[config.mk]
export PLATFORM = asap7
export DESIGN_NAME = tlp_egress_router
export DESIGN_NICKNAME = d
export VERILOG_FILES = /design/src/rtl/tlp_egress_router.sv
export SDC_FILE = /design/constraint.sdc
export NUM_CORES = 1
export LEC_CHECK = 0
export ABC_AREA = 1
export BUFFER_PORTS_ARGS = -buffer_cell BUFx2_ASAP7_75t_R
export CORE_AREA = 1 1 18.1 18.3
export CORNER = TC
export CTS_CLUSTER_DIAMETER = 8
export CTS_CLUSTER_SIZE = 14
export DETAILED_ROUTE_END_ITERATION = 6
export DIE_AREA = 0 0 19.1 19.3
export PLACE_DENSITY = 0.88
export SLEW_MARGIN = 0
export SYNTH_ARGS = -nofsm -noshare
export SYNTH_HDL_FRONTEND = slang
export SYNTH_SLANG_ARGS = --single-unit
[constraint.sdc]
# times in ps, capacitances in fF
create_clock -name clk -period 320 [get_ports clk]
set_clock_uncertainty 5 [all_clocks]
set_input_delay 64 -clock clk [delete_from_list [all_inputs] [get_ports clk]]
set_output_delay 64 -clock clk [all_outputs]
set_load 10 [all_outputs]
[src/rtl/tlp_egress_router.sv]
// Routes one TLP at a time (header DWs, then payload DWs) onto one of NUM_LINKS egress links.
// Define TLP_EGRESS_DROP_CNT_EN to build the saturating dropped-TLP counter; otherwise drop_cnt is 0.

module tlp_egress_router #(
  parameter int NUM_LINKS  = 4,
  parameter int HDR_DWORDS = 3,
  parameter int LEN_WIDTH  = 10
) (
  input  logic                     clk,
  input  logic                     rst,
  input  logic                     hdr_valid,
  output logic                     hdr_ready,
  input  logic [HDR_DWORDS*32-1:0] hdr_data,
  input  logic [3:0]               hdr_dest,
  input  logic                     pld_valid,
  output logic                     pld_ready,
  input  logic [31:0]              pld_data,
  output logic [NUM_LINKS-1:0]     out_valid,
  input  logic [NUM_LINKS-1:0]     out_ready,
  output logic [NUM_LINKS*40-1:0]  out_data,
  output logic                     busy,
  output logic [15:0]              drop_cnt
);

  // state | meaning
  // IDLE  | waiting for a header; hdr_ready high
  // HDR   | presenting header DWs on the selected link
  // PLD   | forwarding payload DWs; waits for the EOP word to drain
  // DROP  | destination out of range; payload swallowed, nothing emitted

  localparam int CW = LEN_WIDTH + 1;

  typedef enum logic [1:0] {S_IDLE, S_HDR, S_PLD, S_DROP} state_t;

  state_t                  r_state;
  logic [HDR_DWORDS*32-1:0] r_hdr;
  logic [3:0]              r_dest;
  logic [1:0]              r_hdr_idx;
  logic [CW-1:0]           r_rem;
  logic                    r_out_valid;
  logic [39:0]             r_out_word;
  logic                    r_hdr_ready;

  logic                    w_dest_ready;
  logic                    w_xfer;
  logic                    w_hdr_fire;
  logic                    w_pld_ready;
  logic                    w_pld_fire;
  logic [CW-1:0]           w_in_count;
  logic                    w_dest_ok;
  logic                    w_last_hdr;
  logic [1:0]              w_next_idx;
  logic [31:0]             w_next_hdr_dw;
  logic                    w_drop_done;

  function automatic logic [39:0] mk_word(input logic sop, input logic eop,
                                          input logic [3:0] dest, input logic [31:0] dw);
    return {sop, eop, 2'b00, dest, dw};
  endfunction

  always_comb begin
    w_dest_ready = 1'b0;
    for (int i = 0; i < NUM_LINKS; i++) begin
      if (r_dest == 4'(i)) w_dest_ready = out_ready[i];
    end
  end

  // Length 0 with has-payload set means the maximum, 2**LEN_WIDTH DWs.
  always_comb begin
    w_in_count = '0;
    if (hdr_data[30]) begin
      if (hdr_data[LEN_WIDTH-1:0] == '0) w_in_count = {1'b1, {LEN_WIDTH{1'b0}}};
      else                               w_in_count = {1'b0, hdr_data[LEN_WIDTH-1:0]};
    end
  end

  assign w_next_idx = r_hdr_idx + 2'd1;

  always_comb begin
    w_next_hdr_dw = '0;
    for (int k = 0; k < HDR_DWORDS; k++) begin
      if (w_next_idx == 2'(k)) w_next_hdr_dw = r_hdr[32*k +: 32];
    end
  end

  always_comb begin
    w_pld_ready = 1'b0;
    case (r_state)
      S_PLD:   w_pld_ready = (r_rem != '0) && (!r_out_valid || w_dest_ready);
      S_DROP:  w_pld_ready = (r_rem != '0);
      default: w_pld_ready = 1'b0;
    endcase
  end

  assign w_xfer      = r_out_valid && w_dest_ready;
  assign w_hdr_fire  = hdr_valid && r_hdr_ready;
  assign w_pld_fire  = pld_valid && w_pld_ready;
  assign w_dest_ok   = ({1'b0, hdr_dest} < 5'(NUM_LINKS));
  assign w_last_hdr  = (r_hdr_idx == 2'(HDR_DWORDS - 1));
  assign w_drop_done = (r_state == S_DROP) &&
                       ((r_rem == '0) || (w_pld_fire && (r_rem == CW'(1))));

  always_ff @(posedge clk) begin
    if (rst) begin
      r_state     <= S_IDLE;
      r_hdr       <= '0;
      r_dest      <= '0;
      r_hdr_idx   <= '0;
      r_rem       <= '0;
      r_out_valid <= 1'b0;
      r_out_word  <= '0;
      r_hdr_ready <= 1'b0;
    end else begin
      case (r_state)
        S_IDLE: begin
          r_hdr_ready <= 1'b1;
          if (w_hdr_fire) begin
            r_hdr       <= hdr_data;
            r_dest      <= hdr_dest;
            r_rem       <= w_in_count;
            r_hdr_idx   <= '0;
            r_hdr_ready <= 1'b0;
            if (w_dest_ok) begin
              r_state     <= S_HDR;
              r_out_valid <= 1'b1;
              r_out_word  <= mk_word(1'b1, 1'b0, hdr_dest, hdr_data[31:0]);
            end else begin
              r_state <= S_DROP;
            end
          end
        end

        S_HDR: begin
          if (w_xfer) begin
            if (w_last_hdr) begin
              r_out_valid <= 1'b0;
              r_out_word  <= '0;
              if (r_rem == '0) begin
                r_state     <= S_IDLE;
                r_hdr_ready <= 1'b1;
              end else begin
                r_state <= S_PLD;
              end
            end else begin
              r_hdr_idx  <= w_next_idx;
              r_out_word <= mk_word(1'b0,
                                    (w_next_idx == 2'(HDR_DWORDS - 1)) && (r_rem == '0),
                                    r_dest, w_next_hdr_dw);
            end
          end
        end

        // The final DW is accepted with r_rem going to 0; the state is left only once it drains.
        S_PLD: begin
          if (w_pld_fire) begin
            r_out_valid <= 1'b1;
            r_out_word  <= mk_word(1'b0, (r_rem == CW'(1)), r_dest, pld_data);
            r_rem       <= r_rem - CW'(1);
          end else if (w_xfer) begin
            r_out_valid <= 1'b0;
            r_out_word  <= '0;
            if (r_rem == '0) begin
              r_state     <= S_IDLE;
              r_hdr_ready <= 1'b1;
            end
          end
        end

        S_DROP: begin
          if (w_pld_fire) r_rem <= r_rem - CW'(1);
          if (w_drop_done) begin
            r_state     <= S_IDLE;
            r_hdr_ready <= 1'b1;
          end
        end

        default: r_state <= S_IDLE;
      endcase
    end
  end

  for (genvar i = 0; i < NUM_LINKS; i++) begin : g_link
    assign out_valid[i]         = r_out_valid && (r_dest == 4'(i));
    assign out_data[40*i +: 40] = out_valid[i] ? r_out_word : 40'h0;
  end

  assign hdr_ready = r_hdr_ready;
  assign pld_ready = w_pld_ready;
  assign busy      = (r_state != S_IDLE);

`ifdef TLP_EGRESS_DROP_CNT_EN
  logic [15:0] r_drop_cnt;

  always_ff @(posedge clk) begin
    if (rst) begin
      r_drop_cnt <= '0;
    end else if (w_drop_done && (r_drop_cnt != 16'hFFFF)) begin
      r_drop_cnt <= r_drop_cnt + 16'd1;
    end
  end

  assign drop_cnt = r_drop_cnt;
`else
  assign drop_cnt = 16'h0000;
`endif

endmodule
==> flow_summary.toml, run 1 <==
[timing]
hold_viol_final = 0
period_share_pct = 122.5
setup_slack_ps = -72.08
setup_violations = 213
period_needed_ps = 392.1
fin_hold_ws_ps = 4.865
slew_violations = 0
tightest_slew_ps = 149.8
rsz0062_at_grt = "true"
tns_ps = -12732
timing.fmax_ghz = 2.551
slew_headroom_pct = 53.18

[floorplanning]
fp.dieH_um = 19.30
initial_core_util_pct = 47.30
rows = 63
core-area_um2 = 290.3
fp.dieW_um = 19.10
io_pins = 323
die-area_um2 = 368.6

[synth]
synthFlopType = "DFFHQNx1"
ys_seq_area_share_pct = 32.92
ys_seq_elements = 155
synth_largest_area_cell = "DFFHQNx1"
synth_area_leaders = "DFFHQNx1 33%, OA21x2 11%, AND2x2 7.9%, AOI21x1 7.1%, AO21x1 5.5%"
synth_most_common_cell = "DFFHQNx1"
synth_cell_types = 35
syn_avg_cell_area_um2 = 0.1188
postSynthCellCount = 1156
async_flop_share_pct = 0
ys_warn_count = 1
synth_top_area_share_pct = 32.92
synth.cell_area_um2 = 137.3
synth_commonest_cells = "155 x DFFHQNx1, 145 x OA21x2, 124 x AND2x2"

[pwr]
power.density_mw_per_mm2 = 17050
vdd_drop_max_v = 0.007234
power_leakage_nw = 237.1

[clock_network]
cts_made_buffers = 17
cts.htree.levels = 4
clk_path_buf_depth = 2
clk_pin_slew_worst_paths_ps = 18
cts-root-buf = "BUFx4"
cts_tree = "built"
clkLatencyLatePin_ps = 88
clock_sinks = 155

[worst_setup_path]
critical_path_class = "reg -> out"
cp.arrival_ps = 323
end_kind = "output port"
crit_buf_inv = 3
worstPathRequired_ps = 251
critPathMaxFanout = 5
slowest_stage = "DFFHQNx2"
path_cells = "INVx3 > NOR2x2 > AND3x4 > BUFx4 > AND2x2 > BUFx6f"
slowest_delay_ps = 78
startpoint_type = "flop"
crit_family = "buffers and inverters"

[global_routing]
grt_pass1_vias = 11230
grt_max_degree = 50
gr-usage-all-layers_pct = 13.00
grt_pass1_wl_mm = 6.084
grt_overflow = 0

[drt]
ant_nets = 0
firstDrtPassIters = 4
drcViolationCount = 0
drtIter0Drc = 351
wirelength_mm = 4.260
num_vias = 12420
wl_per_cell_um = 2.458
vias_per_cell = 7.167

[placed_design]
placed_cell_area_um2 = 163.7
hpwl_mm = 2.782
place.port_buffers = 298
dp.cells = 1569
gp_congestion = 0.5612

[cells_and_area]
final_cells = 1733
drive_gt1_share_pct = 54.14
diodes = 0
final_area_um2 = 196.8
synthToLayoutAreaGrowth_pct = 43.38
nets = 1734

[min_path]
hold_path.class = "in -> reg"

[run_status]
status = "finished, violations left"
violations = "setup timing"

[flow_run]
maxCapViolations = 0
what timing repair did:
item,in CTS,in global routing
cloned,5,4
setup buffers,8,7
pin swaps,5,4
gates resized for setup,404,119
endpoints found under the setup margin,205,212
endpoints found under the hold margin,94,16
hold buffers,92,16
state kept, by name, indices dropped and copies added, names as in the netlist:
signal / flops
r_out_word: 38
r_hdr: 96
r_hdr_idx: 2
r_dest: 4
r_state: 2
hdr_ready: 1
r_out_valid: 1
r_rem: 11
power by group:
group | switching [W] | internal (W) | leakage (nW)
Clock | 0.000289 | 0.000258 | 7.72
Combinational | 0.00103 | 0.000748 | 195
Sequential | 0.000127 | 0.000906 | 34.7
tightest hold or removal path, delay by kind of cell:
family,cells,cell delay [ps]
compound gates,1,15
buf+inv,1,20
simple gates,1,9
per-stage QoR:
step / utilization [%] / total power [W] / setup WS (ps)
after floorplan: - / 0.002379 / -17.62
after global placement: 56.41 / 0.002657 / -26.31
after detailed placement: 56.41 / 0.002682 / -34.90
after CTS: 64.91 / 0.003294 / -66.18
after global routing: 67.82 / 0.003447 / -80.89
final: 67.82 / 0.003356 / -72.08
layer usage:
metal	global-route usage (%)	vias up	routed length, µm	share of wire (%)
M4	4.160	196	507	12
M6	0	2	0	0
M7	0	-	1	0.023
M3	25.84	1045	2062	48
M1	-	4676	-	-
M5	4.104	4	209	4.9
M2	29.28	6498	1479	35
cells by family (layout without fill, tap and decap cells):
kind of cell | after synthesis | after routing | synth area share [%]
xor gates and xnor gates | 5 | 5 | 0.5841
AOI/OAI and AO/OA | 422 | 422 | 33.31
buffers and inverters | 234 | 662 | 10.22
and+or+nand+nor | 339 | 339 | 22.94
DFF | 155 | 155 | 32.92
other | 1 | 24 | 0.03186
final timing paths:
kind          startpoint             to  slack (ps)  cells after the start
max reg2reg    r_dest[1]      hdr_ready         -67                     13
min          hdr_data[9]  r_out_word[9]           5                      3
min reg2reg    r_hdr[51]      r_hdr[51]          50                      1
max            r_dest[1]   out_data[65]         -72                      6
placed cells by master (no fill, tap or decap), types with 4 or more instances in the layout:
cell      synthesis  final
AND2x2          124     99
AND2x4            0     25
AND3x1           52     48
AO21x1           87     87
AO22x1           25     25
AO32x1            7      7
AOI211x1         13     13
AOI21x1          84     84
BUFx10            0     19
BUFx12f           0     30
BUFx2            99    251
BUFx3             4     80
BUFx4f            2      6
BUFx6f            4    135
DFFHQNx1        155    154
INVx1           118    114
INVx2             5      5
INVx5             0      4
NAND2x1          57     56
NAND2x2           3      4
NAND3x1           9      9
NOR2x1           76     72
NOR2x2            3      7
NOR3x1            5      5
OA211x2          28     28
OA21x2          145    145
OAI21x1          32     32
OR3x1             4      4
TIELOx1           1     24
XOR2x2            4      4
cell type report:
cell class                      count  area, µm²
Timing Repair Buffer              506      54.27
Fill cell                        1172      93.41
Sequential cell                   155      45.21
Inverter                          124      5.672
Tie cell                           24      1.050
Clock buffer                       17      3.368
Tap cell                          126      3.674
Clock inverter                     15      3.470
Multi-Input combinational cell    766      80.13
Power figures use the tool's default switching activity.
==> inputs of run 2 (changes only) <==
--- a/config.mk
+++ b/config.mk
@@ -14,6 +14,7 @@
 export DETAILED_ROUTE_END_ITERATION = 6
 export DIE_AREA = 0 0 19.1 19.3
 export PLACE_DENSITY = 0.88
+export SKIP_CTS_REPAIR_TIMING = 1
 export SLEW_MARGIN = 0
 export SYNTH_ARGS = -nofsm -noshare
 export SYNTH_HDL_FRONTEND = slang
==> run 2 against run 1 <==
Compared with the run above:
- the flow still finishes with violations (setup timing)
- maximum frequency shrank 2.3%
- critical path type unchanged
- die area is the same
- critical path depth is the same
==> flow_summary.toml, run 2 (synthesis gave the netlist of run 1 again) <==
[run_status]
status = "finished, violations left"
violations = "setup timing"

[floorplanning]
initial_core_util_pct = 47.30
die-area_um2 = 368.6
rows = 63
fp.dieW_um = 19.10
fp.dieH_um = 19.30
core-area_um2 = 290.3
io_pins = 323

[pwr]
power_leakage_nw = 214.8
combPwrFrac_pct = 52.1
p_clk_share_pct = 16.6
p_int_w = 0.001883
switchingPower_w = 0.001421
power.density_mw_per_mm2 = 17380
p_sw_share_pct = 43.00
seqPwrFrac_pct = 31.3
vdd_drop_max_v = 0.007208

[placed_design]
place.port_buffers = 298
dp.cells = 1569
gp_congestion = 0.5612
hpwl_mm = 2.782
placed_cell_area_um2 = 163.7

[cells_and_area]
fill_cells = 1209
diodes = 0
fin_util_pct = 65.51
mostFrequentLayoutCells = "272 x BUFx2, 153 x DFFHQNx1, 145 x OA21x2"
nets = 1720
final_area_um2 = 190.2
layout_commonest_cell = "BUFx2"
largest-register = "r_hdr"
largest_reg_flops = 96
reg_top3 = "r_hdr (96), r_out_word (38), r_rem (11)"
final_cells = 1719
synthToLayoutAreaGrowth_pct = 38.51
drive_gt1_share_pct = 53.42

[clock_network]
clkLatencyLatePin_ps = 89
clock_sinks = 155
clk_pin_slew_worst_paths_ps = 18
cts_made_buffers = 17
clk_path_buf_depth = 2
cts.htree.levels = 4
cts-root-buf = "BUFx4"
cts_tree = "built"

[timing]
hold_viol_final = 0
period_needed_ps = 401.2
timing.fmax_ghz = 2.493
slew_violations = 0
setup_violations = 213
rsz0062_at_grt = "true"
setup_slack_ps = -81.16
slew_headroom_pct = 51.91
tightest_slew_ps = 153.9
fin_hold_ws_ps = 4.592
tns_ps = -13694
period_share_pct = 125.4

[global_routing]
grt_pass1_wl_mm = 5.444
gr-usage-all-layers_pct = 11.53
grt_pass1_vias = 10430
grt_overflow = 0
grt_max_degree = 50

[min_path]
hold-path-cell-count = 3
hold_path.class = "in -> reg"

[worst_setup_path]
ff2ff_path_depth = 13
slowest_stage = "DFFHQNx2"
critical_path_class = "reg -> out"
end_kind = "output port"
crit_start = "r_dest[1]"
rrSetupSlack_ps = -53
path_cells = "INVx3 > NOR2x2 > AND3x1 > BUFx10 > AND2x4 > BUFx12f"
crit_cells = 6
cp.arrival_ps = 332
crit_buf_inv = 3
r2r-start = "r_dest[1]"
r2r_end = "r_out_word[39]"
critPathMaxFanout = 39
crit_family = "flip-flops"
slowest_delay_ps = 79
startpoint_type = "flop"
worstPathRequired_ps = 251
crit_path_end = "out_data[61]"

[drt]
wl_per_cell_um = 2.319
drtIter0Drc = 321
vias_per_cell = 7.033
drcViolationCount = 0
drt-m2-wl_mm = 1.448
m3_length_mm = 1.878
firstDrtPassIters = 4
num_vias = 12090
wirelength_mm = 3.987
ant_nets = 0
wl_m4_um = 469

[flow_run]
maxCapViolations = 0
run 2: worst min-delay path by stage:
| stage | startpoint | endpoint | slack (ps) |
|---|---|---|---|
| after detailed placement | r_hdr[30] | r_hdr[30] | 50 |
| after global placement | r_hdr[3] | r_hdr[3] | 49 |
| final | hdr_data[9] | r_out_word[9] | 5 |
| after CTS | hdr_data[43] | r_hdr[43] | -11 |
| after global routing | hdr_dest[3] | r_dest[3] | 0.3 |
| after floorplan | r_hdr[30] | r_hdr[30] | 48 |
run 2: power groups by stage:
stage / sequential, W / clock [W] / combinational [W]
floorplan: 0.00104 / 0 / 0.00134
CTS: 0.00103 / 0.000549 / 0.00163
global placement: 0.00105 / 0 / 0.00160
global route: 0.00104 / 0.000566 / 0.00179
detailed placement: 0.00106 / 0 / 0.00163
finish: 0.00103 / 0.000548 / 0.00172
run 2: through the flow:
| stage | power (W) | worst slack [ps] |
|---|---|---|
| 2_1_floorplan | 0.002379 | -17.62 |
| 3_5_place_dp | 0.002682 | -34.90 |
| 4_1_cts | 0.003215 | -103.5 |
| 6_report | 0.003304 | -81.16 |
| 5_1_grt | 0.003398 | -90.03 |
| 3_3_place_gp | 0.002657 | -26.31 |
run 2: layout make-up:
cell class                 count  area (µm²)  share of cell area (%)
inverter                     124       5.642                   2.967
tap                          126       3.674                   1.932
sequential                   155       45.23                   23.78
clock inverter                15       3.470                   1.825
timing repair buffer         492       47.55                   25.00
clock buffer                  17       3.368                   1.771
tie                           24       1.050                  0.5521
multi-input combinational    766       80.18                   42.16
run 2: worst min-delay path: cells and delay by family:
family          cells  cell delay (ps)
simple gates        1                9
buf+inv             1               20
compound gates      1               15
run 2: per-layer routing:
metal	share of wire [%]	global-route usage, %
M5	4.8	3.643
M3	47	21.62
M4	12	4.288
M6	0	0
M7	0	0
M2	36	26.92
==> inputs of run 3 (changes only) <==
--- a/config.mk
+++ b/config.mk
@@ -7,13 +7,14 @@
 export LEC_CHECK = 0
 export ABC_AREA = 1
 export BUFFER_PORTS_ARGS = -buffer_cell BUFx2_ASAP7_75t_R
-export CORE_AREA = 1 1 18.1 18.3
+export CORE_AREA = 2.5 2.5 19.6 19.8
 export CORNER = TC
 export CTS_CLUSTER_DIAMETER = 8
 export CTS_CLUSTER_SIZE = 14
 export DETAILED_ROUTE_END_ITERATION = 6
-export DIE_AREA = 0 0 19.1 19.3
+export DIE_AREA = 0 0 22.1 22.3
 export PLACE_DENSITY = 0.88
+export RECOVER_POWER = 100
 export SKIP_CTS_REPAIR_TIMING = 1
 export SLEW_MARGIN = 0
 export SYNTH_ARGS = -nofsm -noshare
==> run 3 against run 2 <==
Compared with the run above:
- the flow still finishes with violations (setup timing)
- sequential share of layout area shrank 1.8 points
- sequential cell count is the same
- cell count grew 1.5%
- largest cell class unchanged
==> flow_summary.toml, run 3 (synthesis gave the netlist of run 1 again) <==
[clock_network]
cts.htree.levels = 4
cts-root-buf = "BUFx4"
clkLatencyLatePin_ps = 87
clk_path_buf_depth = 2
clock_sinks = 155
cts_made_buffers = 17
cts_tree = "built"
clk_pin_slew_worst_paths_ps = 17

[floorplanning]
core-area_um2 = 289.3
io_pins = 323
rows = 63
fp.dieH_um = 22.30
die-area_um2 = 492.8
fp.dieW_um = 22.10
initial_core_util_pct = 47.45

[worst_setup_path]
crit_buf_inv = 3
end_kind = "output port"
cp.arrival_ps = 346
critical_path_class = "reg -> out"
path_cells = "NAND2x1 > NOR2x1 > BUFx3 > BUFx24 > AND3x1 > BUFx2"
crit_family = "buffers and inverters"
rrSetupSlack_ps = -38
startpoint_type = "flop"
critPathMaxFanout = 38
slowest_delay_ps = 74
worstPathRequired_ps = 251
slowest_stage = "DFFHQNx2"

[global_routing]
grt_pass1_vias = 10310
grt_max_degree = 51
grt_overflow = 0
gr-usage-all-layers_pct = 9.409
grt_pass1_wl_mm = 5.905

[cells_and_area]
fin_util_pct = 71.07
fill_cells = 1131
synthToLayoutAreaGrowth_pct = 49.79
diodes = 0
final_cells = 1745
largest-register = "r_hdr"
drive_gt1_share_pct = 54.11
mostFrequentLayoutCells = "287 x BUFx2, 153 x DFFHQNx1, 145 x OA21x2"
layout_commonest_cell = "BUFx2"
nets = 1746
reg_top3 = "r_hdr (96), r_out_word (38), r_rem (11)"
largest_reg_flops = 96

[timing]
tightest_slew_ps = 174.1
setup_slack_ps = -94.83
hold_viol_final = 0
slew_headroom_pct = 45.60
timing.fmax_ghz = 2.411
rsz0062_at_grt = "true"
setup_violations = 296
period_share_pct = 129.6
period_needed_ps = 414.8
tns_ps = -14894
slew_violations = 0

[min_path]
hold_path.class = "in -> reg"

[drt]
drtIter0Drc = 223
ant_nets = 0
firstDrtPassIters = 4
vias_per_cell = 7.237
wl_per_cell_um = 2.752
drcViolationCount = 0
wirelength_mm = 4.803
num_vias = 12630

[run_status]
status = "finished, violations left"
violations = "setup timing"

[placed_design]
gp_congestion = 0.5570
place.port_buffers = 298
dp.cells = 1581
hpwl_mm = 3.282

[pwr]
power_leakage_nw = 262.9
power.density_mw_per_mm2 = 16560
vdd_drop_max_v = 0.008513

[flow_run]
maxCapViolations = 0
-- run 3: cell types whose count changed in the layout (fill, tap and decap cells not counted), moves of 13 or more --
cell	change
AND2x4	+50
BUFx2	+15
BUFx3	-30
BUFx4f	-13
AND2x2	-50
BUFx12f	+62
-- run 3: per-stage QoR --
stage	setup slack, ps	instance area, µm²	total power [W]	hold WS [ps]
after CTS	-100.3	172.2	0.003304	-8.405
after global routing	-101.5	205.6	0.003504	0.2008
final	-94.83	205.6	0.003406	2.648
after global placement	-12.14	165.5	0.002701	49.57
after detailed placement	-20.60	165.5	0.002730	50.04
after floorplan	-17.62	138.6	0.002379	48.43
-- run 3: area by class of cell --
class	count	area, µm²	share of cell area [%]
Tap cell	126	3.674	1.787
Tie cell	24	1.050	0.5105
Clock buffer	23	4.884	2.375
Inverter	124	5.584	2.716
Timing Repair Buffer	518	60.23	29.29
Clock inverter	9	1.837	0.8934
Multi-Input combinational cell	766	83.15	40.44
Sequential cell	155	45.23	21.99
-- run 3: tightest hold or removal path: stages --
cell and delay (ps):
BUFx2 18, AOI211x1 15, NOR2x1 10
-- run 3: metal layers --
layer	up-vias	wire (µm)	share of wire (%)	global-route usage, %
M4	200	623	13	5.291
M3	1012	2106	44	15.25
M6	0	0	0	0
M7	-	0	0	0
M1	4700	-	-	-
M2	6710	1725	36	20.61
M5	6	347	7.2	5.741
-- run 3: worst paths after layout --
| kind | cells after the start | from | endpoint |
|---|---|---|---|
| max | 6 | r_dest[0] | out_data[19] |
| min | 3 | hdr_data[28] | r_out_word[28] |
| max reg2reg | 12 | r_dest[0] | r_out_word[27] |
| min reg2reg | 1 | r_hdr[54] | r_hdr[54] |
-- run 3: report_power, final --
group / leakage (nW) / total, W / internal, W / switching [W]
sequential: 34.7 / 0.00102 / 0.000908 / 0.000116
clock: 8.62 / 0.000589 / 0.000337 / 0.000252
combinational: 220 / 0.00179 / 0.000755 / 0.00104
